This run uses the ASAP7 PDK with modified .lib files. The gates' delay, capacitance and power values were changed, so the results differ from those of the original ASAP7. The other PDK files (.lef, .gds, wire RC) are unchanged.

===== config.mk =====
export PLATFORM = asap7
export DESIGN_NAME = laser_pair_sched
export DESIGN_NICKNAME = d
export VERILOG_FILES = /design/src/rtl/laser_pkg.sv /design/src/rtl/laser_cand_gen.sv /design/src/rtl/laser_pair_sched.sv
export SDC_FILE = /design/constraint.sdc
export NUM_CORES = 1
export LEC_CHECK = 0
export BUFFER_PORTS_ARGS = -buffer_cell BUFx2_ASAP7_75t_R
export CORE_UTILIZATION = 50
export CORNER = WC
export DETAILED_ROUTE_END_ITERATION = 10
export MAX_ROUTING_LAYER = M5
export PLACE_DENSITY = 0.68
export REMOVE_ABC_BUFFERS = 1
export SLEW_MARGIN = 30
export SYNTH_ARGS = -nofsm -noshare
export SYNTH_HDL_FRONTEND = slang
export SYNTH_SLANG_ARGS = --single-unit
export TNS_END_PERCENT = 1
export WC_NLDM_LIB_FILES = /design/modified/asap7sc7p5t_AO_RVT_SS_nldm_211120.lib /design/modified/asap7sc7p5t_INVBUF_RVT_SS_nldm_220122.lib /design/modified/asap7sc7p5t_OA_RVT_SS_nldm_211120.lib /design/modified/asap7sc7p5t_SIMPLE_RVT_SS_nldm_211120.lib /design/modified/asap7sc7p5t_SEQ_RVT_SS_nldm_220123.lib

===== constraint.sdc =====
# times in ps, capacitances in fF
create_clock -name CLK -period 2080 [get_ports CLK]
set_clock_uncertainty 15 [all_clocks]
set_input_delay 104 -clock CLK [delete_from_list [all_inputs] [get_ports CLK]]
set_output_delay 104 -clock CLK [all_outputs]
set_load 0.5 [all_outputs]

===== src/rtl/laser_pkg.sv =====
// Shared types and helpers for the laser two-circle coverage scheduler.
//   N_PTS     : points per frame (sweep length per candidate)
//   coord_t   : 4-bit grid coordinate
//   cnt_t     : 6-bit point count (maximum 40)
//   mask_t    : one bit per frame point
//   state_t   : scheduler FSM states
//   pos_t     : candidate/center position payload
//   circle_t  : selected center plus its full coverage mask
//   popcount  : number of set bits in a point mask
package laser_pkg;

  localparam int unsigned N_PTS   = 40;
  localparam int unsigned COORD_W = 4;
  localparam int unsigned CNT_W   = 6;

  typedef logic [COORD_W-1:0] coord_t;
  typedef logic [CNT_W-1:0]   cnt_t;
  typedef logic [N_PTS-1:0]   mask_t;

  typedef enum logic [1:0] {
    IDLE   = 2'd0,
    SCAN   = 2'd1,
    CHECK  = 2'd2,
    FINISH = 2'd3
  } state_t;

  typedef struct packed {
    coord_t x;
    coord_t y;
  } pos_t;

  typedef struct packed {
    pos_t  pos;
    mask_t mask;
  } circle_t;

  function automatic cnt_t popcount(input mask_t m);
    cnt_t c;
    c = '0;
    for (int i = 0; i < int'(N_PTS); i++) begin
      c = c + cnt_t'(m[i]);
    end
    return c;
  endfunction

endpackage


===== src/rtl/laser_cand_gen.sv =====
// Candidate center raster counter: x inner 0..15, y outer 0..15.
//   CLK, RST : clock, asynchronous active-high reset
//   start    : restart the raster at (0,0)
//   step     : advance to the next candidate (wraps to (0,0) after (15,15))
//   x, y     : current candidate (registered)
//   last_c   : current candidate is (15,15)
module laser_cand_gen
  import laser_pkg::*;
(
  input  logic   CLK,
  input  logic   RST,
  input  logic   start,
  input  logic   step,
  output coord_t x,
  output coord_t y,
  output logic   last_c
);

  // Raster position; y advances when x rolls over.
  always_ff @(posedge CLK or posedge RST) begin
    if (RST) begin
      x <= '0;
      y <= '0;
    end else if (start) begin
      x <= '0;
      y <= '0;
    end else if (step) begin
      x <= x + coord_t'(1);
      if (x == '1) begin
        y <= y + coord_t'(1);
      end
    end
  end

  assign last_c = (x == '1) && (y == '1);

endmodule


===== src/rtl/laser_pair_sched.sv =====
// Two-circle coverage search controller. Walks every 16x16 candidate center,
// sweeping the 40 point indices through the external hit engine one per cycle,
// alternating passes that optimise C1 and C2 until a pass gives no gain or the
// pass limit is reached.
//   CLK, RST          : clock, asynchronous active-high reset
//   START             : one-cycle request, accepted only in IDLE
//   BUSY              : search in progress
//   DONE              : one-cycle pulse, C1X/C1Y/C2X/C2Y valid
//   PT_IDX            : point index presented to the hit engine
//   CAND_X, CAND_Y    : candidate center presented to the hit engine
//   HIT               : combinational engine result for (CAND, PT_IDX)
//   C1X, C1Y, C2X, C2Y: selected centers
// Parameter MAX_PASS : hard limit on search passes (>= 2).
// Macro LASER_SCHED_EARLY_EXIT_EN : abort a candidate sweep once it can no
//   longer beat the best total; results are unchanged, cycle count shrinks.
module laser_pair_sched
  import laser_pkg::*;
#(
  parameter int unsigned MAX_PASS = 6
)
(
  input  logic               CLK,
  input  logic               RST,
  input  logic               START,
  output logic               BUSY,
  output logic               DONE,
  output logic [CNT_W-1:0]   PT_IDX,
  output logic [COORD_W-1:0] CAND_X,
  output logic [COORD_W-1:0] CAND_Y,
  input  logic               HIT,
  output logic [COORD_W-1:0] C1X,
  output logic [COORD_W-1:0] C1Y,
  output logic [COORD_W-1:0] C2X,
  output logic [COORD_W-1:0] C2Y
);

  localparam int unsigned PASS_W  = $clog2(MAX_PASS) + 1;
  localparam cnt_t        LAST_PT = cnt_t'(N_PTS - 1);

  state_t              state_q, state_d;
  logic [PASS_W-1:0]   pass_q, pass_d;
  cnt_t                pt_q, pt_d;
  cnt_t                k_q, k_d;
  mask_t               m_q, m_d;
  mask_t               f_q, f_d;
  cnt_t                fcnt_q, fcnt_d;
  cnt_t                best_q, best_d;
  mask_t               best_mask_q, best_mask_d;
  circle_t             c1_q, c1_d;
  circle_t             c2_q, c2_d;
  logic                improved_q, improved_d;
  logic                busy_q, busy_d;
  logic                done_q, done_d;
  pos_t                res1_q, res1_d;
  pos_t                res2_q, res2_d;

  logic                cand_start_c;
  logic                cand_step_c;
  logic                cand_last_c;
  coord_t              cand_x;
  coord_t              cand_y;
  pos_t                cand_pos_c;

  mask_t               pt_bit_c;
  logic                qual_c;
  cnt_t                k_new_c;
  mask_t               m_new_c;
  cnt_t                u_c;
  logic                cand_end_c;
  logic                abort_c;
  logic [PASS_W-1:0]   pass_nx_c;
  circle_t             fixed_c;

  laser_cand_gen u_cand (
    .CLK    (CLK),
    .RST    (RST),
    .start  (cand_start_c),
    .step   (cand_step_c),
    .x      (cand_x),
    .y      (cand_y),
    .last_c (cand_last_c)
  );

  assign cand_pos_c = '{x: cand_x, y: cand_y};

  // Per-cycle accumulation: M keeps every hit (the circle's own coverage),
  // K counts only hits outside the fixed circle, so F|M and popcount(F)+K agree.
  assign pt_bit_c   = mask_t'(1) << pt_q;
  assign qual_c     = HIT & ~f_q[pt_q];
  assign k_new_c    = k_q + cnt_t'(qual_c);
  assign m_new_c    = HIT ? (m_q | pt_bit_c) : m_q;
  assign u_c        = fcnt_q + k_new_c;
  assign cand_end_c = (pt_q == LAST_PT);

`ifdef LASER_SCHED_EARLY_EXIT_EN
  // Upper bound on this candidate's total; one extra bit since F and the
  // remaining points may overlap.
  logic [CNT_W:0] bound_c;
  assign bound_c = {1'b0, u_c} + {1'b0, LAST_PT - pt_q};
  assign abort_c = (bound_c <= {1'b0, best_q});
`else
  assign abort_c = 1'b0;
`endif

  // Next pass searches C2 when odd, so the fixed circle is C1 then.
  assign pass_nx_c = pass_q + PASS_W'(1);
  assign fixed_c   = pass_nx_c[0] ? c1_q : c2_q;

  // State and datapath registers.
  always_ff @(posedge CLK or posedge RST) begin
    if (RST) begin
      state_q     <= IDLE;
      pass_q      <= '0;
      pt_q        <= '0;
      k_q         <= '0;
      m_q         <= '0;
      f_q         <= '0;
      fcnt_q      <= '0;
      best_q      <= '0;
      best_mask_q <= '0;
      c1_q        <= '0;
      c2_q        <= '0;
      improved_q  <= 1'b0;
      busy_q      <= 1'b0;
      done_q      <= 1'b0;
      res1_q      <= '0;
      res2_q      <= '0;
    end else begin
      state_q     <= state_d;
      pass_q      <= pass_d;
      pt_q        <= pt_d;
      k_q         <= k_d;
      m_q         <= m_d;
      f_q         <= f_d;
      fcnt_q      <= fcnt_d;
      best_q      <= best_d;
      best_mask_q <= best_mask_d;
      c1_q        <= c1_d;
      c2_q        <= c2_d;
      improved_q  <= improved_d;
      busy_q      <= busy_d;
      done_q      <= done_d;
      res1_q      <= res1_d;
      res2_q      <= res2_d;
    end
  end

  // Next-state and register update logic.
  always_comb begin
    state_d      = state_q;
    pass_d       = pass_q;
    pt_d         = pt_q;
    k_d          = k_q;
    m_d          = m_q;
    f_d          = f_q;
    fcnt_d       = fcnt_q;
    best_d       = best_q;
    best_mask_d  = best_mask_q;
    c1_d         = c1_q;
    c2_d         = c2_q;
    improved_d   = improved_q;
    busy_d       = busy_q;
    done_d       = 1'b0;
    res1_d       = res1_q;
    res2_d       = res2_q;
    cand_start_c = 1'b0;
    cand_step_c  = 1'b0;

    case (state_q)
      IDLE: begin
        if (START) begin
          state_d      = SCAN;
          pass_d       = '0;
          pt_d         = '0;
          k_d          = '0;
          m_d          = '0;
          f_d          = '0;
          fcnt_d       = '0;
          best_d       = '0;
          best_mask_d  = '0;
          c1_d         = '0;
          c2_d         = '0;
          improved_d   = 1'b0;
          busy_d       = 1'b1;
          cand_start_c = 1'b1;
        end
      end

      SCAN: begin
        if (cand_end_c || abort_c) begin
          // Strict '>' keeps the earlier candidate on ties.
          if (cand_end_c && (u_c > best_q)) begin
            best_d      = u_c;
            best_mask_d = f_q | m_new_c;
            improved_d  = 1'b1;
            if (pass_q[0]) begin
              c2_d = '{pos: cand_pos_c, mask: m_new_c};
            end else begin
              c1_d = '{pos: cand_pos_c, mask: m_new_c};
            end
          end
          pt_d        = '0;
          k_d         = '0;
          m_d         = '0;
          cand_step_c = 1'b1;
          if (cand_last_c) begin
            state_d = CHECK;
          end
        end else begin
          pt_d = pt_q + cnt_t'(1);
          k_d  = k_new_c;
          m_d  = m_new_c;
        end
      end

      CHECK: begin
        if ((pass_q != '0) &&
            (!improved_q || (pass_nx_c == PASS_W'(MAX_PASS)))) begin
          state_d = FINISH;
        end else begin
          state_d    = SCAN;
          pass_d     = pass_nx_c;
          f_d        = fixed_c.mask;
          fcnt_d     = popcount(fixed_c.mask);
          improved_d = 1'b0;
          if (pass_q == '0) begin
            c2_d   = c1_q;
            best_d = popcount(c1_q.mask);
          end
        end
      end

      FINISH: begin
        state_d = IDLE;
        done_d  = 1'b1;
        busy_d  = 1'b0;
        res1_d  = c1_q.pos;
        res2_d  = c2_q.pos;
      end

      default: begin
        state_d = IDLE;
      end
    endcase
  end

  assign BUSY   = busy_q;
  assign DONE   = done_q;
  assign PT_IDX = pt_q;
  assign CAND_X = cand_x;
  assign CAND_Y = cand_y;
  assign C1X    = res1_q.x;
  assign C1Y    = res1_q.y;
  assign C2X    = res2_q.x;
  assign C2Y    = res2_q.y;

endmodule


===== asap7_excerpts/config.mk =====
# Some lines of asap7/config.mk
# A value set with ?= is a default, which the design's own settings replace.
export DONT_USE_CELLS          = *x1p*_ASAP7* *xp*_ASAP7*
export DONT_USE_CELLS          += SDF* ICG*
export IO_PLACER_H             ?= M4
export IO_PLACER_V             ?= M5
export MIN_ROUTING_LAYER       ?= M2
export MIN_CLK_ROUTING_LAYER   ?= M4
export MAX_ROUTING_LAYER       ?= M7

===== asap7_excerpts/tech.lef =====
# Some lines of asap7/lef/asap7_tech_1x_201209.lef
LAYER M1
  TYPE ROUTING ;
  DIRECTION VERTICAL ;
  PITCH 0.036 ;
  WIDTH 0.018 ;
END M1
LAYER M2
  TYPE ROUTING ;
  DIRECTION HORIZONTAL ;
  WIDTH 0.018 ;
  PITCH 0.045 0.036 ;
END M2
LAYER M3
  TYPE ROUTING ;
  DIRECTION VERTICAL ;
  PITCH 0.036 ;
  WIDTH 0.018 ;
END M3
LAYER M4
  TYPE ROUTING ;
  DIRECTION HORIZONTAL ;
  PITCH 0.048 ;
  WIDTH 0.024 ;
END M4
LAYER M5
  TYPE ROUTING ;
  DIRECTION VERTICAL ;
  PITCH 0.048 ;
  WIDTH 0.024 ;
END M5
LAYER M6
  TYPE ROUTING ;
  DIRECTION HORIZONTAL ;
  PITCH 0.064 ;
  WIDTH 0.032 ;
END M6
LAYER M7
  TYPE ROUTING ;
  DIRECTION VERTICAL ;
  PITCH 0.064 ;
  WIDTH 0.032 ;
  TYPE ROUTING ;
  DIRECTION VERTICAL ;
END M7
# Some lines of asap7/lef/asap7sc7p5t_28_R_1x_220121a.lef
SITE asap7sc7p5t
  CLASS CORE ;
  SIZE 0.054 BY 0.270 ;
END asap7sc7p5t

===== asap7_excerpts/setRC.tcl =====
# Some lines of asap7/setRC.tcl
# Resistance in kohm and capacitance in fF, per um of wire. Final timing uses extracted values instead.
set_layer_rc -layer M2 -resistance 4.62311E-02 -capacitance 1.84542E-01
set_layer_rc -layer M3 -resistance 3.63251E-02 -capacitance 1.53955E-01
set_layer_rc -layer M4 -resistance 2.03083E-02 -capacitance 1.89434E-01
set_layer_rc -layer M5 -resistance 1.93005E-02 -capacitance 1.71593E-01
set_layer_rc -layer M6 -resistance 1.18619E-02 -capacitance 1.76146E-01
set_layer_rc -layer M7 -resistance 1.25311E-02 -capacitance 1.47030E-01
set_wire_rc -signal -resistance 3.23151E-02 -capacitance 1.73323E-01
set_wire_rc -clock -resistance 5.13971E-02 -capacitance 1.44549E-01

===== asap7_excerpts/modified/cells.lib =====
/* modified .lib: these are not the original PDK's values */
/* Excerpt of the modified library that the flow read. Cells: for some kinds of gate, the type with
   the most total area after synthesis (run 1). Some cells of the worst setup path after layout (run
   1) are included. Some of that path's arcs have their delay table, with only the index points near
   the path's slews and loads. Of an arc's conditions, only those that set its delay on the path are
   kept. Further tables are examples, with their first few index points only. All files have the
   units and conditions of the first. Everything else is left out. */
/* /design/modified/asap7sc7p5t_AO_RVT_SS_nldm_211120.lib (modified) */
library (asap7sc7p5t_AO_RVT_SS_nldm_211120) {
  delay_model : table_lookup;
  capacitive_load_unit (1,ff);
  leakage_power_unit : "1pW";
  time_unit : "1ps";
  voltage_unit : "1V";
  input_threshold_pct_fall : 50;
  input_threshold_pct_rise : 50;
  nom_voltage : 0.63;
  output_threshold_pct_fall : 50;
  output_threshold_pct_rise : 50;
  slew_lower_threshold_pct_fall : 10;
  slew_lower_threshold_pct_rise : 10;
  slew_upper_threshold_pct_fall : 90;
  slew_upper_threshold_pct_rise : 90;
  lu_table_template (delay_template_7x7_x1) {
    variable_1 : input_net_transition;
    variable_2 : total_output_net_capacitance;
  }
  power_lut_template (power_template_7x7_x1) {
    variable_1 : input_transition_time;
    variable_2 : total_output_net_capacitance;
  }
  cell (AO21x1_ASAP7_75t_R) {
    area : 0.08748;
    leakage_power () {
      value : 1260.5;
    }
    pin (Y) {
      direction : output;
      function : "(A1 * A2) + (B)";
      internal_power () {
        related_pin : "B";
        when : "(!A1 * !A2)";
        rise_power (power_template_7x7_x1) {
          index_1 ("5, 10");
          index_2 ("0.72, 1.44");
          values ( \
            "0.137062, 0.141558", \
            "0.133092, 0.137762" \
          );
        }
      }
    }
    pin (A1) {
      direction : input;
      capacitance : 0.499071;
      rise_capacitance : 0.499071;
      fall_capacitance : 0.491848;
    }
    pin (A2) {
      direction : input;
      capacitance : 0.512404;
      rise_capacitance : 0.512174;
      fall_capacitance : 0.512404;
    }
    pin (B) {
      direction : input;
      capacitance : 0.513267;
      rise_capacitance : 0.509581;
      fall_capacitance : 0.513267;
    }
  }
  cell (AO221x2_ASAP7_75t_R) {
    area : 0.16038;
    pin (Y) {
      direction : output;
      function : "(A1 * A2) + (B1 * B2) + (C)";
      timing () {
        related_pin : "B2";
        timing_sense : positive_unate;
        timing_type : combinational;
        when : "(A1 * !A2 * B1 * !C)";
        cell_fall (delay_template_7x7_x1) {
          index_1 ("5, 10, 20");
          index_2 ("23.04, 46.08, 92.16");
          values ( \
            "102.681, 152.975, 252.481", \
            "103.753, 154.067, 253.586", \
            "105.843, 156.138, 255.655" \
          );
        }
      }
    }
    pin (A1) {
      direction : input;
      capacitance : 0.423393;
      rise_capacitance : 0.419344;
      fall_capacitance : 0.423393;
    }
    pin (A2) {
      direction : input;
      capacitance : 0.392434;
      rise_capacitance : 0.391763;
      fall_capacitance : 0.392434;
    }
    pin (B1) {
      direction : input;
      capacitance : 0.469058;
      rise_capacitance : 0.468769;
      fall_capacitance : 0.469058;
    }
    pin (B2) {
      direction : input;
      capacitance : 0.43707;
      rise_capacitance : 0.43707;
      fall_capacitance : 0.433394;
    }
    pin (C) {
      direction : input;
      capacitance : 0.434378;
      rise_capacitance : 0.430581;
      fall_capacitance : 0.434378;
    }
  }
}
/* /design/modified/asap7sc7p5t_INVBUF_RVT_SS_nldm_220122.lib (modified) */
library (asap7sc7p5t_INVBUF_RVT_SS_nldm_211120) {
  lu_table_template (delay_template_7x7_x1) {
    variable_1 : input_net_transition;
    variable_2 : total_output_net_capacitance;
  }
  cell (BUFx2_ASAP7_75t_R) {
    area : 0.0729;
    leakage_power () {
      value : 1188.12;
    }
    pin (Y) {
      direction : output;
      function : "A";
    }
    pin (A) {
      direction : input;
      capacitance : 0.61793;
      rise_capacitance : 0.61793;
      fall_capacitance : 0.617777;
    }
  }
  cell (BUFx3_ASAP7_75t_R) {
    area : 0.08748;
    pin (Y) {
      direction : output;
      function : "A";
      timing () {
        related_pin : "A";
        timing_sense : positive_unate;
        timing_type : combinational;
        cell_rise (delay_template_7x7_x1) {
          index_1 ("80, 160, 320");
          index_2 ("23.04, 46.08");
          values ( \
            "109.261, 167.988", \
            "126.129, 184.596", \
            "149.088, 207.729" \
          );
        }
      }
    }
    pin (A) {
      direction : input;
      capacitance : 0.717003;
      rise_capacitance : 0.71694;
      fall_capacitance : 0.717003;
    }
  }
  cell (INVx1_ASAP7_75t_R) {
    area : 0.04374;
    leakage_power () {
      value : 459.653;
    }
    pin (Y) {
      direction : output;
      function : "!A";
    }
    pin (A) {
      direction : input;
      capacitance : 0.596129;
      rise_capacitance : 0.596129;
      fall_capacitance : 0.595455;
    }
  }
  cell (INVx2_ASAP7_75t_R) {
    area : 0.05832;
    pin (Y) {
      direction : output;
      function : "!A";
      timing () {
        related_pin : "A";
        timing_sense : negative_unate;
        timing_type : combinational;
        cell_fall (delay_template_7x7_x1) {
          index_1 ("160, 320");
          index_2 ("5.76, 11.52");
          values ( \
            "64.0064, 90.8802", \
            "87.7308, 124.965" \
          );
        }
      }
    }
    pin (A) {
      direction : input;
      capacitance : 1.14264;
      rise_capacitance : 1.14264;
      fall_capacitance : 1.14088;
    }
  }
}
/* /design/modified/asap7sc7p5t_OA_RVT_SS_nldm_211120.lib (modified) */
library (asap7sc7p5t_OA_RVT_SS_nldm_211120) {
  lu_table_template (delay_template_7x7_x1) {
    variable_1 : input_net_transition;
    variable_2 : total_output_net_capacitance;
  }
  cell (OA211x2_ASAP7_75t_R) {
    area : 0.11664;
    pin (Y) {
      direction : output;
      function : "(A1 * B * C) + (A2 * B * C)";
      timing () {
        related_pin : "C";
        timing_sense : positive_unate;
        timing_type : combinational;
        when : "(A1 * A2 * B)";
        cell_fall (delay_template_7x7_x1) {
          index_1 ("10, 20, 40, 80, 160");
          index_2 ("1.44, 2.88");
          values ( \
            "36.978, 41.0611", \
            "39.1663, 43.2561", \
            "43.9911, 48.058", \
            "53.7782, 57.7938", \
            "70.9592, 75.2921" \
          );
        }
      }
    }
    pin (A1) {
      direction : input;
      capacitance : 0.533971;
      rise_capacitance : 0.531064;
      fall_capacitance : 0.533971;
    }
    pin (A2) {
      direction : input;
      capacitance : 0.568056;
      rise_capacitance : 0.568056;
      fall_capacitance : 0.567525;
    }
    pin (B) {
      direction : input;
      capacitance : 0.430632;
      rise_capacitance : 0.430632;
      fall_capacitance : 0.424723;
    }
    pin (C) {
      direction : input;
      capacitance : 0.442684;
      rise_capacitance : 0.442684;
      fall_capacitance : 0.434557;
    }
  }
  cell (OA21x2_ASAP7_75t_R) {
    area : 0.10206;
    leakage_power () {
      value : 2096.37;
    }
    pin (Y) {
      direction : output;
      function : "(A1 * B) + (A2 * B)";
    }
    pin (A1) {
      direction : input;
      capacitance : 0.605346;
      rise_capacitance : 0.599831;
      fall_capacitance : 0.605346;
    }
    pin (A2) {
      direction : input;
      capacitance : 0.64065;
      rise_capacitance : 0.64065;
      fall_capacitance : 0.639731;
    }
    pin (B) {
      direction : input;
      capacitance : 0.627297;
      rise_capacitance : 0.627297;
      fall_capacitance : 0.620145;
    }
  }
}
/* /design/modified/asap7sc7p5t_SIMPLE_RVT_SS_nldm_211120.lib (modified) */
library (asap7sc7p5t_SIMPLE_RVT_SS_nldm_211120) {
  lu_table_template (delay_template_7x7_x1) {
    variable_1 : input_net_transition;
    variable_2 : total_output_net_capacitance;
  }
  power_lut_template (power_template_7x7_x1) {
    variable_1 : input_transition_time;
    variable_2 : total_output_net_capacitance;
  }
  cell (AND3x1_ASAP7_75t_R) {
    area : 0.08748;
    leakage_power () {
      value : 1161.01;
    }
    pin (Y) {
      direction : output;
      function : "(A * B * C)";
      timing () {
        related_pin : "A";
        timing_sense : positive_unate;
        timing_type : combinational;
        cell_rise (delay_template_7x7_x1) {
          index_1 ("5, 10, 20");
          index_2 ("0.72, 1.44");
          values ( \
            "23.3014, 27.5402", \
            "24.1809, 28.3948", \
            "26.1971, 30.4233" \
          );
        }
      }
    }
    pin (A) {
      direction : input;
      capacitance : 0.724242;
      rise_capacitance : 0.722101;
      fall_capacitance : 0.724242;
    }
    pin (B) {
      direction : input;
      capacitance : 0.674696;
      rise_capacitance : 0.674696;
      fall_capacitance : 0.662619;
    }
    pin (C) {
      direction : input;
      capacitance : 0.673653;
      rise_capacitance : 0.673653;
      fall_capacitance : 0.659242;
    }
  }
  cell (FAx1_ASAP7_75t_R) {
    area : 0.20412;
    leakage_power () {
      value : 1983.11;
    }
    pin (CON) {
      direction : output;
      function : "(!A * !B) + (!A * !CI) + (!B * !CI)";
      timing () {
        related_pin : "B";
        timing_sense : negative_unate;
        timing_type : combinational;
        when : "(!A * CI)";
        cell_rise (delay_template_7x7_x1) {
          index_1 ("20, 40, 80");
          index_2 ("2.88, 5.76");
          values ( \
            "51.6638, 81.3272", \
            "56.3029, 86.1419", \
            "66.4688, 96.1543" \
          );
        }
      }
      internal_power () {
        related_pin : "CI";
        when : "(!A * B)";
        rise_power (power_template_7x7_x1) {
          index_1 ("5, 10, 20");
          index_2 ("0.72, 1.44, 2.88");
          values ( \
            "0.167312, 0.167907, 0.168692", \
            "0.166292, 0.167321, 0.168301", \
            "0.163701, 0.164983, 0.166545" \
          );
        }
      }
    }
    pin (SN) {
      direction : output;
      function : "(A * B * !CI) + (A * !B * CI) + (!A * B * CI) + (!A * !B * !CI)";
    }
    pin (A) {
      direction : input;
      capacitance : 1.56372;
      rise_capacitance : 1.56372;
      fall_capacitance : 1.56065;
    }
    pin (B) {
      direction : input;
      capacitance : 1.71099;
      rise_capacitance : 1.71004;
      fall_capacitance : 1.71099;
    }
    pin (CI) {
      direction : input;
      capacitance : 1.29837;
      rise_capacitance : 1.29409;
      fall_capacitance : 1.29837;
    }
  }
  cell (NAND2x1_ASAP7_75t_R) {
    area : 0.08748;
    leakage_power () {
      value : 805.721;
    }
    pin (Y) {
      direction : output;
      function : "(!A) + (!B)";
    }
    pin (A) {
      direction : input;
      capacitance : 0.998891;
      rise_capacitance : 0.998891;
      fall_capacitance : 0.963814;
    }
    pin (B) {
      direction : input;
      capacitance : 0.9984;
      rise_capacitance : 0.9983;
      fall_capacitance : 0.9984;
    }
  }
  cell (NAND2x2_ASAP7_75t_R) {
    area : 0.1458;
    pin (Y) {
      direction : output;
      function : "(!A) + (!B)";
      timing () {
        related_pin : "A";
        timing_sense : negative_unate;
        timing_type : combinational;
        cell_rise (delay_template_7x7_x1) {
          index_1 ("80, 160");
          index_2 ("11.52, 23.04, 46.08, 92.16");
          values ( \
            "70.9556, 105.934, 175.215, 313.47", \
            "96.5972, 134.53, 203.365, 342.229" \
          );
        }
      }
    }
    pin (A) {
      direction : input;
      capacitance : 1.93452;
      rise_capacitance : 1.93452;
      fall_capacitance : 1.86876;
    }
    pin (B) {
      direction : input;
      capacitance : 2.06383;
      rise_capacitance : 2.06383;
      fall_capacitance : 2.06133;
    }
  }
  cell (NOR2x1_ASAP7_75t_R) {
    area : 0.08748;
    leakage_power () {
      value : 1027.92;
    }
    pin (Y) {
      direction : output;
      function : "(!A * !B)";
      timing () {
        related_pin : "A";
        timing_sense : negative_unate;
        timing_type : combinational;
        cell_rise (delay_template_7x7_x1) {
          index_1 ("5, 10");
          index_2 ("0.72, 1.44");
          values ( \
            "12.1319, 16.1775", \
            "13.5518, 17.6274" \
          );
        }
      }
    }
    pin (A) {
      direction : input;
      capacitance : 1.22227;
      rise_capacitance : 1.18702;
      fall_capacitance : 1.22227;
    }
    pin (B) {
      direction : input;
      capacitance : 1.24235;
      rise_capacitance : 1.24235;
      fall_capacitance : 1.24011;
    }
  }
  cell (OR2x2_ASAP7_75t_R) {
    area : 0.08748;
    leakage_power () {
      value : 1143.66;
    }
    pin (Y) {
      direction : output;
      function : "(A) + (B)";
    }
    pin (A) {
      direction : input;
      capacitance : 0.619675;
      rise_capacitance : 0.608682;
      fall_capacitance : 0.619675;
    }
    pin (B) {
      direction : input;
      capacitance : 0.637736;
      rise_capacitance : 0.637736;
      fall_capacitance : 0.636418;
    }
  }
  cell (OR3x1_ASAP7_75t_R) {
    area : 0.08748;
    pin (Y) {
      direction : output;
      function : "(A) + (B) + (C)";
      timing () {
        related_pin : "C";
        timing_sense : positive_unate;
        timing_type : combinational;
        cell_rise (delay_template_7x7_x1) {
          index_1 ("40, 80, 160");
          index_2 ("0.72, 1.44");
          values ( \
            "26.5539, 30.6848", \
            "33.5514, 37.7197", \
            "43.1548, 47.5055" \
          );
        }
      }
    }
    pin (A) {
      direction : input;
      capacitance : 0.719424;
      rise_capacitance : 0.719424;
      fall_capacitance : 0.718455;
    }
    pin (B) {
      direction : input;
      capacitance : 0.669283;
      rise_capacitance : 0.660645;
      fall_capacitance : 0.669283;
    }
    pin (C) {
      direction : input;
      capacitance : 0.669965;
      rise_capacitance : 0.658262;
      fall_capacitance : 0.669965;
    }
  }
  cell (TIEHIx1_ASAP7_75t_R) {
    area : 0.04374;
    leakage_power () {
      value : 1.19623;
    }
    pin (H) {
      direction : output;
      function : "1";
    }
  }
  cell (XNOR2x2_ASAP7_75t_R) {
    area : 0.16038;
    leakage_power () {
      value : 1869.58;
    }
    pin (Y) {
      direction : output;
      function : "(A * B) + (!A * !B)";
    }
    pin (A) {
      direction : input;
      capacitance : 0.974366;
      rise_capacitance : 0.973487;
      fall_capacitance : 0.974366;
    }
    pin (B) {
      direction : input;
      capacitance : 0.927494;
      rise_capacitance : 0.927494;
      fall_capacitance : 0.83554;
    }
  }
  cell (XOR2x2_ASAP7_75t_R) {
    area : 0.16038;
    pin (Y) {
      direction : output;
      function : "(A * !B) + (!A * B)";
      timing () {
        related_pin : "B";
        timing_sense : negative_unate;
        timing_type : combinational;
        when : "A";
        cell_rise (delay_template_7x7_x1) {
          index_1 ("20, 40, 80");
          index_2 ("1.44, 2.88, 5.76, 11.52");
          values ( \
            "56.4892, 62.8313, 73.749, 93.959", \
            "63.5293, 69.8539, 80.7898, 100.992", \
            "74.0283, 80.337, 91.2918, 111.459" \
          );
        }
      }
    }
    pin (A) {
      direction : input;
      capacitance : 0.915035;
      rise_capacitance : 0.846188;
      fall_capacitance : 0.915035;
    }
    pin (B) {
      direction : input;
      capacitance : 0.973248;
      rise_capacitance : 0.973248;
      fall_capacitance : 0.964604;
    }
  }
}
/* /design/modified/asap7sc7p5t_SEQ_RVT_SS_nldm_220123.lib (modified) */
library (asap7sc7p5t_SEQ_RVT_SS_nldm_220123) {
  lu_table_template (delay_template_7x7) {
    variable_1 : input_net_transition;
    variable_2 : total_output_net_capacitance;
  }
  power_lut_template (passive_power_template_7x1) {
    variable_1 : input_transition_time;
  }
  cell (DFFASRHQNx1_ASAP7_75t_R) {
    area : 0.37908;
    leakage_power () {
      value : 3724.08;
    }
    pin (QN) {
      direction : output;
      function : "IQN";
      timing () {
        related_pin : "CLK";
        timing_sense : non_unate;
        timing_type : rising_edge;
        cell_rise (delay_template_7x7) {
          index_1 ("20, 40");
          index_2 ("5.76, 11.52, 23.04, 46.08");
          values ( \
            "84.9449, 111.323, 161.813, 262.354", \
            "89.6553, 116.076, 166.624, 266.863" \
          );
        }
      }
    }
    pin (CLK) {
      direction : input;
      capacitance : 0.451341;
      rise_capacitance : 0.451341;
      fall_capacitance : 0.450732;
      internal_power () {
        when : "(!D * !RESETN * !SETN * !QN)";
        rise_power (passive_power_template_7x1) {
          index_1 ("5, 10");
          values ( \
            "0.290807, 0.288654" \
          );
        }
      }
    }
    pin (D) {
      direction : input;
      capacitance : 0.548923;
      rise_capacitance : 0.548923;
      fall_capacitance : 0.542561;
    }
    pin (RESETN) {
      direction : input;
      capacitance : 0.732186;
      rise_capacitance : 0.732186;
      fall_capacitance : 0.729109;
    }
    pin (SETN) {
      direction : input;
      capacitance : 1.06747;
      rise_capacitance : 1.06747;
      fall_capacitance : 1.06694;
    }
    ff (IQN,IQNN) {
      clear : "!SETN";
      clocked_on : "CLK";
      next_state : "!D";
      preset : "!RESETN";
    }
  }
}

# results with the modified .lib
After elaboration in Yosys (flattened, before gate mapping)
Index checks and enable logic that the tools add are counted.

cells by class
  $add $sub $neg = 84
  order comparisons = 2
  equal/unequal tests = 15
  shifts and indexed selects = 1
  multiplexer cells = 57
  bitwise gates (word level) = 3
  reduce and logical (&&, ||, !) cells = 23

operators by type and width
  cell                    number
  $mux W48                9
  $add A6 B1 Y6           69
  $mux W40                5
  $pmux W40 S2            2
  $pmux W48 S3            1
  $pmux W48 S2            1
  $mux W6                 8
  $or A40 B40 Y40         1
  $shl A1 B6 Y40 const A  1
  $pmux W6 S2             3
  $mux W4                 7
  $pmux W6 S3             1
  $ne A2 B2 Y1 const B    8
  $add A4 B1 Y4 const B   3
  $add A5 B1 Y6           2
  $mux W1                 11
  $add A4 B1 Y5           2
  $reduce_and A5 Y1       2
  $reduce_bool A2 Y1      5
  $add A3 B1 Y4           2
  $eq A4 B4 Y1 const B    2
  $mux W2                 4
  $pmux W2 S4             1
  $pmux W4 S2             1
  26 further kinds        34

word-level totals
  bits in registers = 233
  input port bits = 4
  output and inout bits = 32
  logic and storage cells = 208

Depth between registers and ports, before layout
Gate-level depths: netlist (run 1).

  depth in word-level cells = 43
  mapped depth = 27
  gate-level depth less buffers = 24

Cells and area by module
A second synthesis (run 1) with hierarchy kept.

second synthesis, totals
  cell total of the unflattened synthesis = 1408
  area, all modules = 207.546 um^2

modules (own cells, without submodules)
  module            instances  cells an instance  area each (um^2)  sequential area each (um^2)
  laser_pair_sched  1          1352               199.921           85.293
  laser_cand_gen    1          56                 7.625             3.033

Worst setup path before layout (run 1)
OpenSTA, ideal clock, no wires.

  kind = register to register
  start = register pass_q[0]
  end = register fcnt_q[5]
  arrival time = 1184.7 ps
  required time = 2057.0 ps
  setup slack = 872.3 ps
  stages on the path, launching flop included = 28
  clock period less this slack = 1207.7 ps
  cells stage by stage = DFFASRHQNx1 INVx1 BUFx2 BUFx2 AO21x1 BUFx2 FAx1 INVx1 FAx1 INVx1 FAx1 INVx1 FAx1 INVx1 FAx1 INVx1 FAx1 INVx1 FAx1 INVx1 OR2x2 FAx1 INVx1 FAx1 AO21x1 OA211x2 AO32x1 BUFx2

on the way
  longest elaborated chain between the ends = 43
  elaborated cells on any way between the ends = 49

RTL lines
  what                         line                     text
  from (decl)                  laser_pair_sched.sv:41   logic [PASS_W-1:0] pass_q, pass_d;
  from (signal assigned)       laser_pair_sched.sv:130  pass_q <= pass_d;
  $add A4 B1 Y4                laser_pair_sched.sv:106  assign pass_nx_c = pass_q + PASS_W'(1);
  $mux W40                     laser_pair_sched.sv:107  assign fixed_c = pass_nx_c[0] ? c1_q : c2_q;
  $add A1 B1 Y2                laser_pkg.sv:41          c = c + cnt_t'(m[i]);
  $add A2 B1 Y3                laser_pkg.sv:41
  $add A3 B1 Y4                laser_pkg.sv:41
  $add A4 B1 Y5                laser_pkg.sv:41
  $add A5 B1 Y6                laser_pkg.sv:41
  $add A6 B1 Y6 (34 in a row)  laser_pkg.sv:41
  $mux W6                      laser_pair_sched.sv:217  if ((pass_q != '0) &&
  $pmux W6 S2                  laser_pair_sched.sv:169  case (state_q)
  to (signal assigned)         laser_pair_sched.sv:135  fcnt_q <= fcnt_d;
  to (decl)                    laser_pair_sched.sv:46   cnt_t fcnt_q, fcnt_d;

Parallel ways exist; a longest one is shown, timed or not. The select of a mux whose other input is x is not followed.
A chain may end at the register's enable or synchronous reset.

Final worst setup path (run 1)
  start = register pt_q[0] (netlist: PT_IDX[0])
  end = register c1_q[29] (netlist name)

on the way
  longest elaborated chain between the ends = 10
  elaborated cells on any way between the ends = 19

RTL lines
  what                           line                     text
  from (decl)                    laser_pair_sched.sv:42   cnt_t pt_q, pt_d;
  from (signal assigned)         laser_pair_sched.sv:131  pt_q <= pt_d;
  $bmux W1 S6                    laser_pair_sched.sv:89   assign qual_c = HIT & ~f_q[pt_q];
  $mux W1 (not written as such)  laser_pair_sched.sv:89
  $not A1 Y1                     laser_pair_sched.sv:89
  $and A1 B1 Y1                  laser_pair_sched.sv:89
  $add A6 B1 Y6                  laser_pair_sched.sv:90   assign k_new_c = k_q + cnt_t'(qual_c);
  $add A6 B6 Y6                  laser_pair_sched.sv:92   assign u_c = fcnt_q + k_new_c;
  $gt A6 B6 Y1                   laser_pair_sched.sv:192  if (cand_end_c && (u_c > best_q)) begin
  $logic_and A1 B1 Y1            laser_pair_sched.sv:192
  $ne A2 B2 Y1 (no line)         n/a
  $reduce_and A5 Y1 (no line)    n/a
  to (signal assigned)           laser_pair_sched.sv:121  c1_q <= '0;
  to (signal assigned)           laser_pair_sched.sv:138  c1_q <= c1_d;
  to (decl)                      laser_pair_sched.sv:49   circle_t c1_q, c1_d;

Parallel ways exist; a longest one is shown, timed or not. The select of a mux whose other input is x is not followed.

The excerpt's cells in the synthesized netlist (run 1)
cells by type
  cell type         number  area of all instances (um^2)
  DFFASRHQNx1       233     88.326
  FAx1              65      13.268
  AO21x1            107     9.360
  BUFx2             112     8.165
  OA21x2            79      8.063
  OA211x2           64      7.465
  AND3x1            83      7.261
  INVx1             156     6.823
  OR2x2             59      5.161
  NAND2x1           56      4.899
  NOR2x1            53      4.636
  XNOR2x2           23      3.689
  OR3x1             40      3.499
  XOR2x2            14      2.245
  BUFx3             13      1.137
  INVx2             4       0.233
  AO221x2           1       0.160
  NAND2x2           1       0.146
  TIEHIx1           1       0.044
  other types (23)  273     34.336
  all cells         1437    208.917

Slew, load and delay along the final worst setup path (run 1)
Loads are pin plus wire capacitance. Wire resistance can move a delay away from a plain table lookup.

start of the path
  kind = register to register
  launch clock arrival = 195.1 ps

arcs
  cell type    timing arc  edges       wire delay to the input (ps)  input slew (ps)  fanout  load capacitance (fF)  cell delay (ps)  arrival at the output (ps)
  DFFASRHQNx1  CLK->QN     rise->rise  0.0                           33.0             24      18.71                  142.9            338.0
  INVx2        A->Y        rise->fall  1.2                           201.3            14      10.88                  95.9             435.1
  OA211x2      C->Y        fall->fall  0.5                           115.2            1       0.79                   59.5             495.1
  OA33x2       A2->Y       fall->fall  0.1                           15.0             1       0.78                   39.3             534.5
  AO221x1      A2->Y       fall->fall  0.1                           15.8             2       2.23                   51.2             585.8
  AO31x2       A3->Y       fall->fall  0.3                           32.1             3       2.71                   36.3             622.3
  OR2x2        B->Y        fall->fall  0.2                           18.6             3       2.78                   35.8             658.4
  XOR2x2       B->Y        fall->fall  0.2                           20.9             1       1.75                   47.9             706.5
  FAx1         B->CON      fall->rise  0.1                           21.9             5       3.51                   58.6             765.1
  OR3x1        C->Y        rise->rise  0.2                           105.0            1       0.70                   36.4             801.7
  INVx1        A->Y        rise->fall  0.0                           14.5             1       0.72                   12.4             814.2
  OR4x1        D->Y        fall->fall  0.0                           12.2             1       0.66                   47.9             862.1
  INVx1        A->Y        fall->rise  0.0                           19.3             1       0.50                   14.6             876.8
  AO221x1      C->Y        rise->rise  0.0                           14.8             1       1.34                   29.6             906.4
  FAx1         CI->CON     rise->fall  0.1                           27.0             1       1.04                   24.4             930.9
  XOR2x2       B->Y        fall->rise  0.1                           34.1             3       3.01                   68.2             999.1
  XNOR2x2      B->Y        rise->fall  0.2                           33.1             3       2.56                   67.6             1067.0
  OR3x1        B->Y        fall->fall  0.1                           26.3             1       0.68                   38.7             1105.8
  AO21x1       A1->Y       fall->fall  0.1                           16.3             2       1.25                   32.2             1138.1
  OA211x2      C->Y        fall->fall  0.1                           18.6             1       0.66                   36.6             1174.8
  AO221x2      B2->Y       fall->fall  0.1                           13.2             27      27.34                  108.0            1282.9
  NAND2x2      A->Y        fall->rise  10.1                          148.9            23      24.42                  132.1            1425.1
  BUFx3        A->Y        rise->rise  7.7                           197.8            26      28.21                  136.0            1568.8
  AOI21x1      A2->Y       rise->fall  18.8                          190.1            1       0.78                   30.9             1618.5

at the end point
  arrival time = 1618.6 ps
  required time = 2239.5 ps
  setup slack = 620.9 ps

# results with the modified .lib
==> results of run 1 <==
## what timing repair did
action | 4_1_cts | 5_1_grt
setup buffers | 0 | 0
hold buffers | 5 | 0
hold endpoints to repair | 36 | 0
## synthesized netlist by cell type, types with 2 or more instances
cell         number
AO221x1           4
OA21x2           79
OR2x2            59
OR3x1            40
FAx1             65
INVx1           156
INVx2             4
OA22x2            2
AND4x1            3
NOR2x1           53
BUFx12f           2
AO32x1           14
DFFASRHQNx1     233
BUFx2           112
BUFx4f            3
OA211x2          64
AO22x1            2
AO21x1          107
XNOR2x2          23
AOI21x1          54
OR4x1            11
NAND2x1          56
BUFx3            13
BUFx6f            6
OAI22x1          41
OAI21x1          13
OR5x1             2
AOI22x1          49
AND3x1           83
AO31x2            3
XOR2x2           14
AND2x2           53
MAJx2             5
## worst min path at each step
stage                 start  endpoint  cells past startpoint
floorplan           f_q[32]   f_q[32]                      1
global placement       BUSY      BUSY                      1
detailed placement   f_q[9]    f_q[9]                      1
CTS                     HIT   m_q[15]                      5
global route            HIT   m_q[15]                      5
finish                  HIT   m_q[15]                      5
## cell type report
class | instances | share of cell area (%)
clock buffer | 34 | 2.51
multi-input combinational | 907 | 44.9
timing repair buffer | 84 | 4.08
sequential | 233 | 38.7
tie | 233 | 4.47
tap | 150 | 1.92
inverter | 160 | 3.13
clock inverter | 12 | 0.268
## logic make-up (layout without fill, tap and decap cells)
logic type,after synthesis,count (layout),share of synthesized area (%)
buf+inv,296,290,8.67
xor+xnor,37,37,2.84
flops,233,233,42.3
compound gates,437,437,24.0
simple gates,363,363,15.5
fa+ha+maj,70,70,6.66
other cells,1,233,0.0209
## critical path, cell delays in order (launching register included)
cell	delay, ps
DFFASRHQNx1	143
INVx2	96
OA211x2	59
OA33x2	39
AO221x1	51
AO31x2	36
OR2x2	36
XOR2x2	48
FAx1	59
OR3x1	36
INVx1	12
OR4x1	48
INVx1	15
AO221x1	30
FAx1	24
XOR2x2	68
XNOR2x2	68
OR3x1	39
AO21x1	32
OA211x2	37
AO221x2	108
NAND2x2	132
BUFx3	136
AOI21x1	31
## per-layer routing
layer	track usage (%)	vias up
M7	-	-
M1	-	4891
M6	-	0
M5	1.87	0
M2	26.7	8237
M3	23.1	941
M4	1.87	89
## flip-flops by register name, summed over array words and instances (netlist names)
name        count
c1_q           48
c2_q           48
f_q            40
m_q            40
PT_IDX          6
best_q          6
fcnt_q          6
k_q             6
C1X             4
C1Y             4
C2X             4
C2Y             4
pass_q          4
u_cand.x        4
u_cand.y        4
state_q         2
BUSY            1
DONE            1
improved_q      1
## stage by stage
stage               cells  hold slack (ps)  worst slack, ps  cell area [µm²]
global placement     1737             39.7              609              217
global route         1813             1.60              585              228
detailed placement   1748             39.8              658              219
floorplan            1533             36.5              642              208
finish               1813             13.6              621              228
CTS                  1799             4.31              640              225
==> out/qor.txt, run 1 <==
post-synthesis sequential area ratio: 42.3%
GRT overflow: 0
Clock Latency Late Sink: 196 ps
drc violations: 0
Die X: 22.4 µm
post-cts sizing count: 0
worst-path fanout max: 27
Multi-input gate area: 102 µm²
synth warn: 1
R2R Path End: c1_q[29]
reg-to-reg slack, setup: 621 ps
fin nets: 1,715
GPL Wtd Cong: 0.686
synthesis-to-finish area growth: 9.19%
Starting Density: 50.5%
clk sinks: 233
Reg2Reg Depth: 23
post-synthesis cell area: 209 µm²
mean area per synthesized cell: 0.145 µm²
critical path capture point type: flip-flop
measured slew at the worst slew-check pin: 212 ps
Site Rows: 75
fin crit period: 1459 ps
RSZ-0062 raised after global routing: no
Register Area: 88.3 µm²
diode count: 0
largest net degree at the start of global routing: 68
crit path capture: c1_q[29]
DR vias: 14,200
drt initial violations: 348
CP Class: flip-flop to flip-flop
vias in the first global route: 12,600
Final Max Tran Viols: 0
core area: 413 µm²
Main synth FF type: DFFASRHQNx1
Synth area leader: DFFASRHQNx1
R2R Path Start: PT_IDX[0]
drt wl/cell: 2.56 µm
final hold violation count: 0
layout cell share with drive strength beyond 1: 26.2%
IO Pins: 36
setup_tns: 0 ps
routed wl M4: 482 µm
die height: 22.4 µm
Synth top area share: 42.3%
wl on M2: 1.68 mm
M3 wire length: 2.38 mm
Worst Setup Start Kind: flip-flop
filler cell count: 2,158
Tcrit/Tclk final: 70.1%
H-tree levels: 1
cell count after synthesis: 1,437
Worst EP arrival: 1619 ps
top post-synthesis cells by area: DFFASRHQNx1 (42%), FAx1 (6.4%), AO21x1 (4.5%), BUFx2 (3.9%), OA21x2 (3.9%)
first-pass GRT wire length: 7.11 mm
fin util: 55.2%
# port buffers: 35
clock-pin slew on the worst setup and hold paths: 33 ps
relative slew slack: 33.8%
WL final: 4.64 mm
Post-DRT Antenna Nets: 0
Num CTS Buffers: 27
final setup vio count: 0
die area: 504 µm²
Vias per Instance: 7.81
clock tree from TritonCTS: built
FFs w/ async S/R, synth: 100%
drt pass-1 iters: 4
status: complete, no violations
most frequent cells in the layout: DFFASRHQNx1 (233), TIEHIx1 (233), INVx1 (163)
Max Root-Sink Buffers: 3
max cap viols: 0
Synth cell types: 42
Total GRT Usage: 14.3%
Hold/Removal Path Class: input port to flip-flop
Root Buffer: BUFx4
Max Fclk: 0.685 GHz
post-synthesis register bit count: 233
crit path launch: PT_IDX[0]
top sig layer: M5
hpwl dp: 3.39 mm
CP required: 2240 ps
Power of run 1 is left out: the tool's default activity adds up to more than one toggle a clock period on the data nets, which glitch-free logic cannot reach.
==> run 2, diff against run 1 <==
==> constraint.sdc (replaced) <==
# times in ps, capacitances in fF
create_clock -name CLK -period 1360 [get_ports CLK]
set_clock_uncertainty 15 [all_clocks]
set_input_delay 68 -clock CLK [delete_from_list [all_inputs] [get_ports CLK]]
set_output_delay 68 -clock CLK [all_outputs]
set_load 0.5 [all_outputs]
# results with the modified .lib
==> out/qor.txt, run 2 (same netlist as run 1, synthesis figures left out) <==
status: complete, no violations (unchanged)
drt pass-1 iters: 6 (was 4)
Reg2Reg Depth: 27 (was 23)
GPL Wtd Cong: 0.660 (was 0.686)
R2R Path Start: PT_IDX[1] (was PT_IDX[0])
drc violations: 0 (unchanged)
post-cts sizing count: 0 (unchanged)
Site Rows: 75 (unchanged)
diode count: 0 (unchanged)
Clock Latency Late Sink: 194 ps (was 196 ps)
Num CTS Buffers: 27 (unchanged)
layout cell share with drive strength beyond 1: 26.6% (was 26.2%)
clk sinks: 233 (unchanged)
Placed Cells: 1,752 (was 1,748)
fin util: 55.2% (about the same)
critical path capture point type: flip-flop (unchanged)
H-tree levels: 1 (unchanged)
CP Class: flip-flop to flip-flop (unchanged)
vias in the first global route: 12,800 (was 12,600)
Tcrit/Tclk final: 97.6% (was 70.1%)
Register Area: 88.3 µm² (unchanged)
drt wl/cell: 2.61 µm (was 2.56 µm)
Worst Setup Start Kind: flip-flop (unchanged)
RSZ-0062 raised after global routing: no (unchanged)
hpwl dp: 3.40 mm (was 3.39 mm)
relative slew slack: 31.7% (was 33.8%)
Total GRT Usage: 14.8% (was 14.3%)
DR vias: 14,200 (about the same)
core area: 413 µm² (unchanged)
R2R Path End: c1_q[37] (was c1_q[29])
Final Max Tran Viols: 0 (unchanged)
worst-path fanout max: 18 (was 27)
first-pass GRT wire length: 7.28 mm (was 7.11 mm)
synthesis-to-finish area growth: 9.27% (was 9.19%)
IO Pins: 36 (unchanged)
Hold EP: m_q[31] (was m_q[15])
Starting Density: 50.5% (unchanged)
clock-pin slew on the worst setup and hold paths: 32 ps (was 33 ps)
fin nets: 1,719 (was 1,715)
Largest regs: c1_q x48, c2_q x48 (unchanged)
Final Non-Filler Cells: 1,818 (was 1,813)
Root Buffer: BUFx4 (unchanged)
GRT overflow: 0 (unchanged)
largest net degree at the start of global routing: 49 (was 68)
CP required: 1504 ps (was 2240 ps)
Multi-input gate area: 102 µm² (unchanged)
WL final: 4.74 mm (was 4.64 mm)
fin crit period: 1327 ps (was 1459 ps)
die area: 504 µm² (unchanged)
worst hold path cell count: 6 (was 5)
final setup vio count: 0 (unchanged)
final hold violation count: 0 (unchanged)
Die X: 22.4 µm (unchanged)
filler cell count: 2,133 (was 2,158)
max cap viols: 0 (unchanged)
die height: 22.4 µm (unchanged)
Max Root-Sink Buffers: 3 (unchanged)
Hold/Removal Path Class: input port to flip-flop (unchanged)
Setup Fix Bufs, Post-CTS: 0 (unchanged)
Vias per Instance: 7.83 (was 7.81)
CTS Hold Bufs: 10 (was 5)
Worst EP arrival: 1471 ps (was 1619 ps)
Max Fclk: 0.754 GHz (was 0.685 GHz)
Post-DRT Antenna Nets: 0 (unchanged)
measured slew at the worst slew-check pin: 219 ps (was 212 ps)
drt initial violations: 363 (was 348)
# port buffers: 35 (unchanged)
most frequent cells in the layout: DFFASRHQNx1 (233), TIEHIx1 (233), INVx1 (160) (was DFFASRHQNx1 (233), TIEHIx1 (233), INVx1 (163))
hold wc startpoint: HIT (unchanged)
reg-to-reg slack, setup: 33 ps (was 621 ps)
clock tree from TritonCTS: built (unchanged)
[run 2: worst max-delay path by stage]
stage / start / to / slack (ps)
global placement: PT_IDX[1] / best_q[4] / 106
detailed placement: PT_IDX[1] / best_q[1] / 101
floorplan: pass_q[0] / fcnt_q[4] / -78
CTS: PT_IDX[1] / best_q[1] / 92
finish: PT_IDX[1] / c1_q[37] / 33
global route: PT_IDX[1] / c1_q[28] / 7
[run 2: worst max-delay path, stage by stage, from the launching register on]
cell         delay (ps)
DFFASRHQNx1         133
BUFx6f               83
NAND2x1              17
OA211x2              36
OR4x1                51
AO21x1               33
AO31x2               32
OR2x2                36
XOR2x2               48
FAx1                 59
OR3x1                37
INVx1                13
OR4x1                48
INVx1                15
AO221x1              30
FAx1                 25
XOR2x2               69
XNOR2x2              68
OR3x1                39
AO21x1               33
OA211x2              37
AO221x2              68
BUFx3                65
BUFx6f               53
BUFx6f               47
BUFx6f               47
AND3x1               23
AOI21x1              15
[run 2: final cells by class]
class | count | share of cell area, %
Multi-Input combinational cell | 907 | 44.9
Sequential cell | 233 | 38.7
Clock buffer | 38 | 2.74
Tie cell | 233 | 4.46
Clock inverter | 9 | 0.211
Timing Repair Buffer | 88 | 3.98
Tap cell | 150 | 1.92
Inverter | 160 | 3.12
[run 2: through the flow]
| step | instance area [µm²] | hold WS, ps | TNS [ps] | worst slack (ps) |
|---|---|---|---|---|
| 2_1_floorplan | 208 | 36.5 | -1899 | -78.3 |
| 3_3_place_gp | 218 | 39.8 | 0 | 106 |
| 3_5_place_dp | 220 | 39.5 | 0 | 101 |
| 4_1_cts | 227 | 13.9 | 0 | 91.6 |
| 5_1_grt | 228 | 10.2 | 0 | 6.76 |
| 6_report | 228 | 22.1 | 0 | 32.9 |
[run 2: metal layers]
metal	GRT usage [%]	routed length [µm]
M6	-	0
M4	2.34	532
M3	23.3	2370
M5	1.87	110
M2	28.0	1730
M7	-	0
Power of run 2 is left out for the same reason.
==> run 3, diff against run 2 <==
--- a/config.mk
+++ b/config.mk
@@ -8,6 +8,7 @@
 export BUFFER_PORTS_ARGS = -buffer_cell BUFx2_ASAP7_75t_R
 export CORE_UTILIZATION = 50
 export CORNER = WC
+export CTS_BUF_LIST = BUFx2_ASAP7_75t_R BUFx4_ASAP7_75t_R BUFx8_ASAP7_75t_R
 export DETAILED_ROUTE_END_ITERATION = 10
 export MAX_ROUTING_LAYER = M5
 export PLACE_DENSITY = 0.68
# results with the modified .lib
==> out/qor.txt, run 3 (same netlist as run 1, synthesis figures left out) <==
final hold violation count: 0 (unchanged)
clk sinks: 233 (unchanged)
Total GRT Usage: 14.8% (about the same)
Post-DRT Antenna Nets: 0 (unchanged)
Vias per Instance: 7.84 (was 7.83)
slowest cell delay on critical path: 132 ps (was 133 ps)
Root Buffer: BUFx4 (unchanged)
setup_tns: 0 ps (unchanged)
hpwl dp: 3.40 mm (unchanged)
most frequent cells in the layout: DFFASRHQNx1 (233), TIEHIx1 (233), INVx1 (160) (unchanged)
WL final: 4.75 mm (was 4.74 mm)
Worst Setup Start Kind: flip-flop (unchanged)
synthesis-to-finish area growth: 9.18% (was 9.27%)
routed wl M4: 522 µm (was 532 µm)
fin crit period: 1328 ps (was 1327 ps)
clock-pin slew on the worst setup and hold paths: 32 ps (about the same)
wl on M2: 1.74 mm (was 1.73 mm)
Final Max Tran Viols: 0 (unchanged)
RSZ-0062 raised after global routing: no (unchanged)
CP Class: flip-flop to flip-flop (unchanged)
drt pass-1 iters: 4 (was 6)
post-cts sizing count: 0 (unchanged)
final setup vio count: 0 (unchanged)
CTS Hold Bufs: 10 (unchanged)
CP required: 1505 ps (was 1504 ps)
# port buffers: 35 (unchanged)
post-route cell area: 228 µm² (about the same)
diode count: 0 (unchanged)
Crit-path slowest cell: DFFASRHQNx1 (unchanged)
Crit path top cell by count: BUFx6f (unchanged)
max cap viols: 0 (unchanged)
largest net degree at the start of global routing: 49 (unchanged)
drc violations: 0 (unchanged)
Die X: 22.4 µm (unchanged)
core area: 413 µm² (unchanged)
GRT overflow: 0 (unchanged)
Largest regs: c1_q x48, c2_q x48 (unchanged)
clock tree from TritonCTS: built (unchanged)
Num CTS Buffers: 27 (unchanged)
Clock Latency Late Sink: 195 ps (was 194 ps)
Tcrit/Tclk final: 97.7% (was 97.6%)
Starting Density: 50.5% (unchanged)
vias in the first global route: 12,800 (about the same)
Worst EP arrival: 1473 ps (was 1471 ps)
layout cell share with drive strength beyond 1: 26.6% (about the same)
die height: 22.4 µm (unchanged)
first-pass GRT wire length: 7.29 mm (was 7.28 mm)
critical path capture point type: flip-flop (unchanged)
top sig layer: M5 (unchanged)
measured slew at the worst slew-check pin: 215 ps (was 219 ps)
DR vias: 14,300 (was 14,200)
H-tree levels: 1 (unchanged)
relative slew slack: 32.9% (was 31.7%)
Fin Hold WS: 20.7 ps (was 22.1 ps)
worst-path fanout max: 18 (unchanged)
M3 wire length: 2.38 mm (was 2.37 mm)
fin nets: 1,721 (was 1,719)
Setup Fix Bufs, Post-CTS: 0 (unchanged)
die area: 504 µm² (unchanged)
Site Rows: 75 (unchanged)
Max Fclk: 0.753 GHz (was 0.754 GHz)
drt wl/cell: 2.61 µm (about the same)
GPL Wtd Cong: 0.660 (unchanged)
IO Pins: 36 (unchanged)
Hold/Removal Path Class: input port to flip-flop (unchanged)
drt initial violations: 394 (was 363)
placed cell areas: 220 µm² (unchanged)
Max Root-Sink Buffers: 3 (unchanged)
status: complete, no violations (unchanged)
run 3: changes by cell type in the layout (fill, tap and decap cells not counted):
cell,before,now
INVx2,4,10
BUFx6f,20,15
BUFx10,3,4
run 3: layer usage:
layer / vias to the layer above / global-route usage (%)
M3: 924 / 23.3
M1: 4905 / -
M6: 0 / -
M7: - / -
M5: 0 / 1.83
M2: 8349 / 28.0
M4: 84 / 2.37
run 3: layout make-up:
| class | instances | area, µm² |
|---|---|---|
| fill | 2140 | 185 |
| tie | 233 | 10.2 |
| clock inverter | 15 | 0.831 |
| clock buffer | 32 | 5.38 |
| inverter | 160 | 7.13 |
| multi-input combinational | 907 | 102 |
| sequential | 233 | 88.3 |
| timing repair buffer | 90 | 9.43 |
| tap | 150 | 4.37 |
run 3: path summary, 6_finish.rpt:
kind / endpoint / cells past startpoint / slack (ps) / start
max: c1_q[37] / 27 / 32 / PT_IDX[1]
min: state_q[0] / 6 / 21 / START
max reg2reg: c1_q[37] / 27 / 32 / PT_IDX[1]
min reg2reg: f_q[26] / 1 / 40 / f_q[26]
max in group asynchronous: f_q[8] / 8 / 1087 / RST
min in group asynchronous: c1_q[3] / 6 / 28 / RST
run 3: through the flow:
step                cells  utilization [%]  worst slack (ps)
floorplan            1533                -             -78.3
detailed placement   1752             53.1               101
global route         1820             55.2              6.21
CTS                  1809             54.8              91.4
global placement     1744             52.6               106
finish               1820             55.2              31.7
run 3: critical path: cells and delay by family, from the launching register on:
| kind | cells | cell delay, ps |
|---|---|---|
| AO/OA/AOI/OAI | 8 | 284 |
| XOR/XNOR | 3 | 184 |
| adder cells (fa/ha/maj) | 2 | 83 |
| buffers and inverters | 7 | 324 |
| flip-flops | 1 | 132 |
| AND/OR/NAND/NOR | 7 | 252 |
Power of run 3 is left out for the same reason.
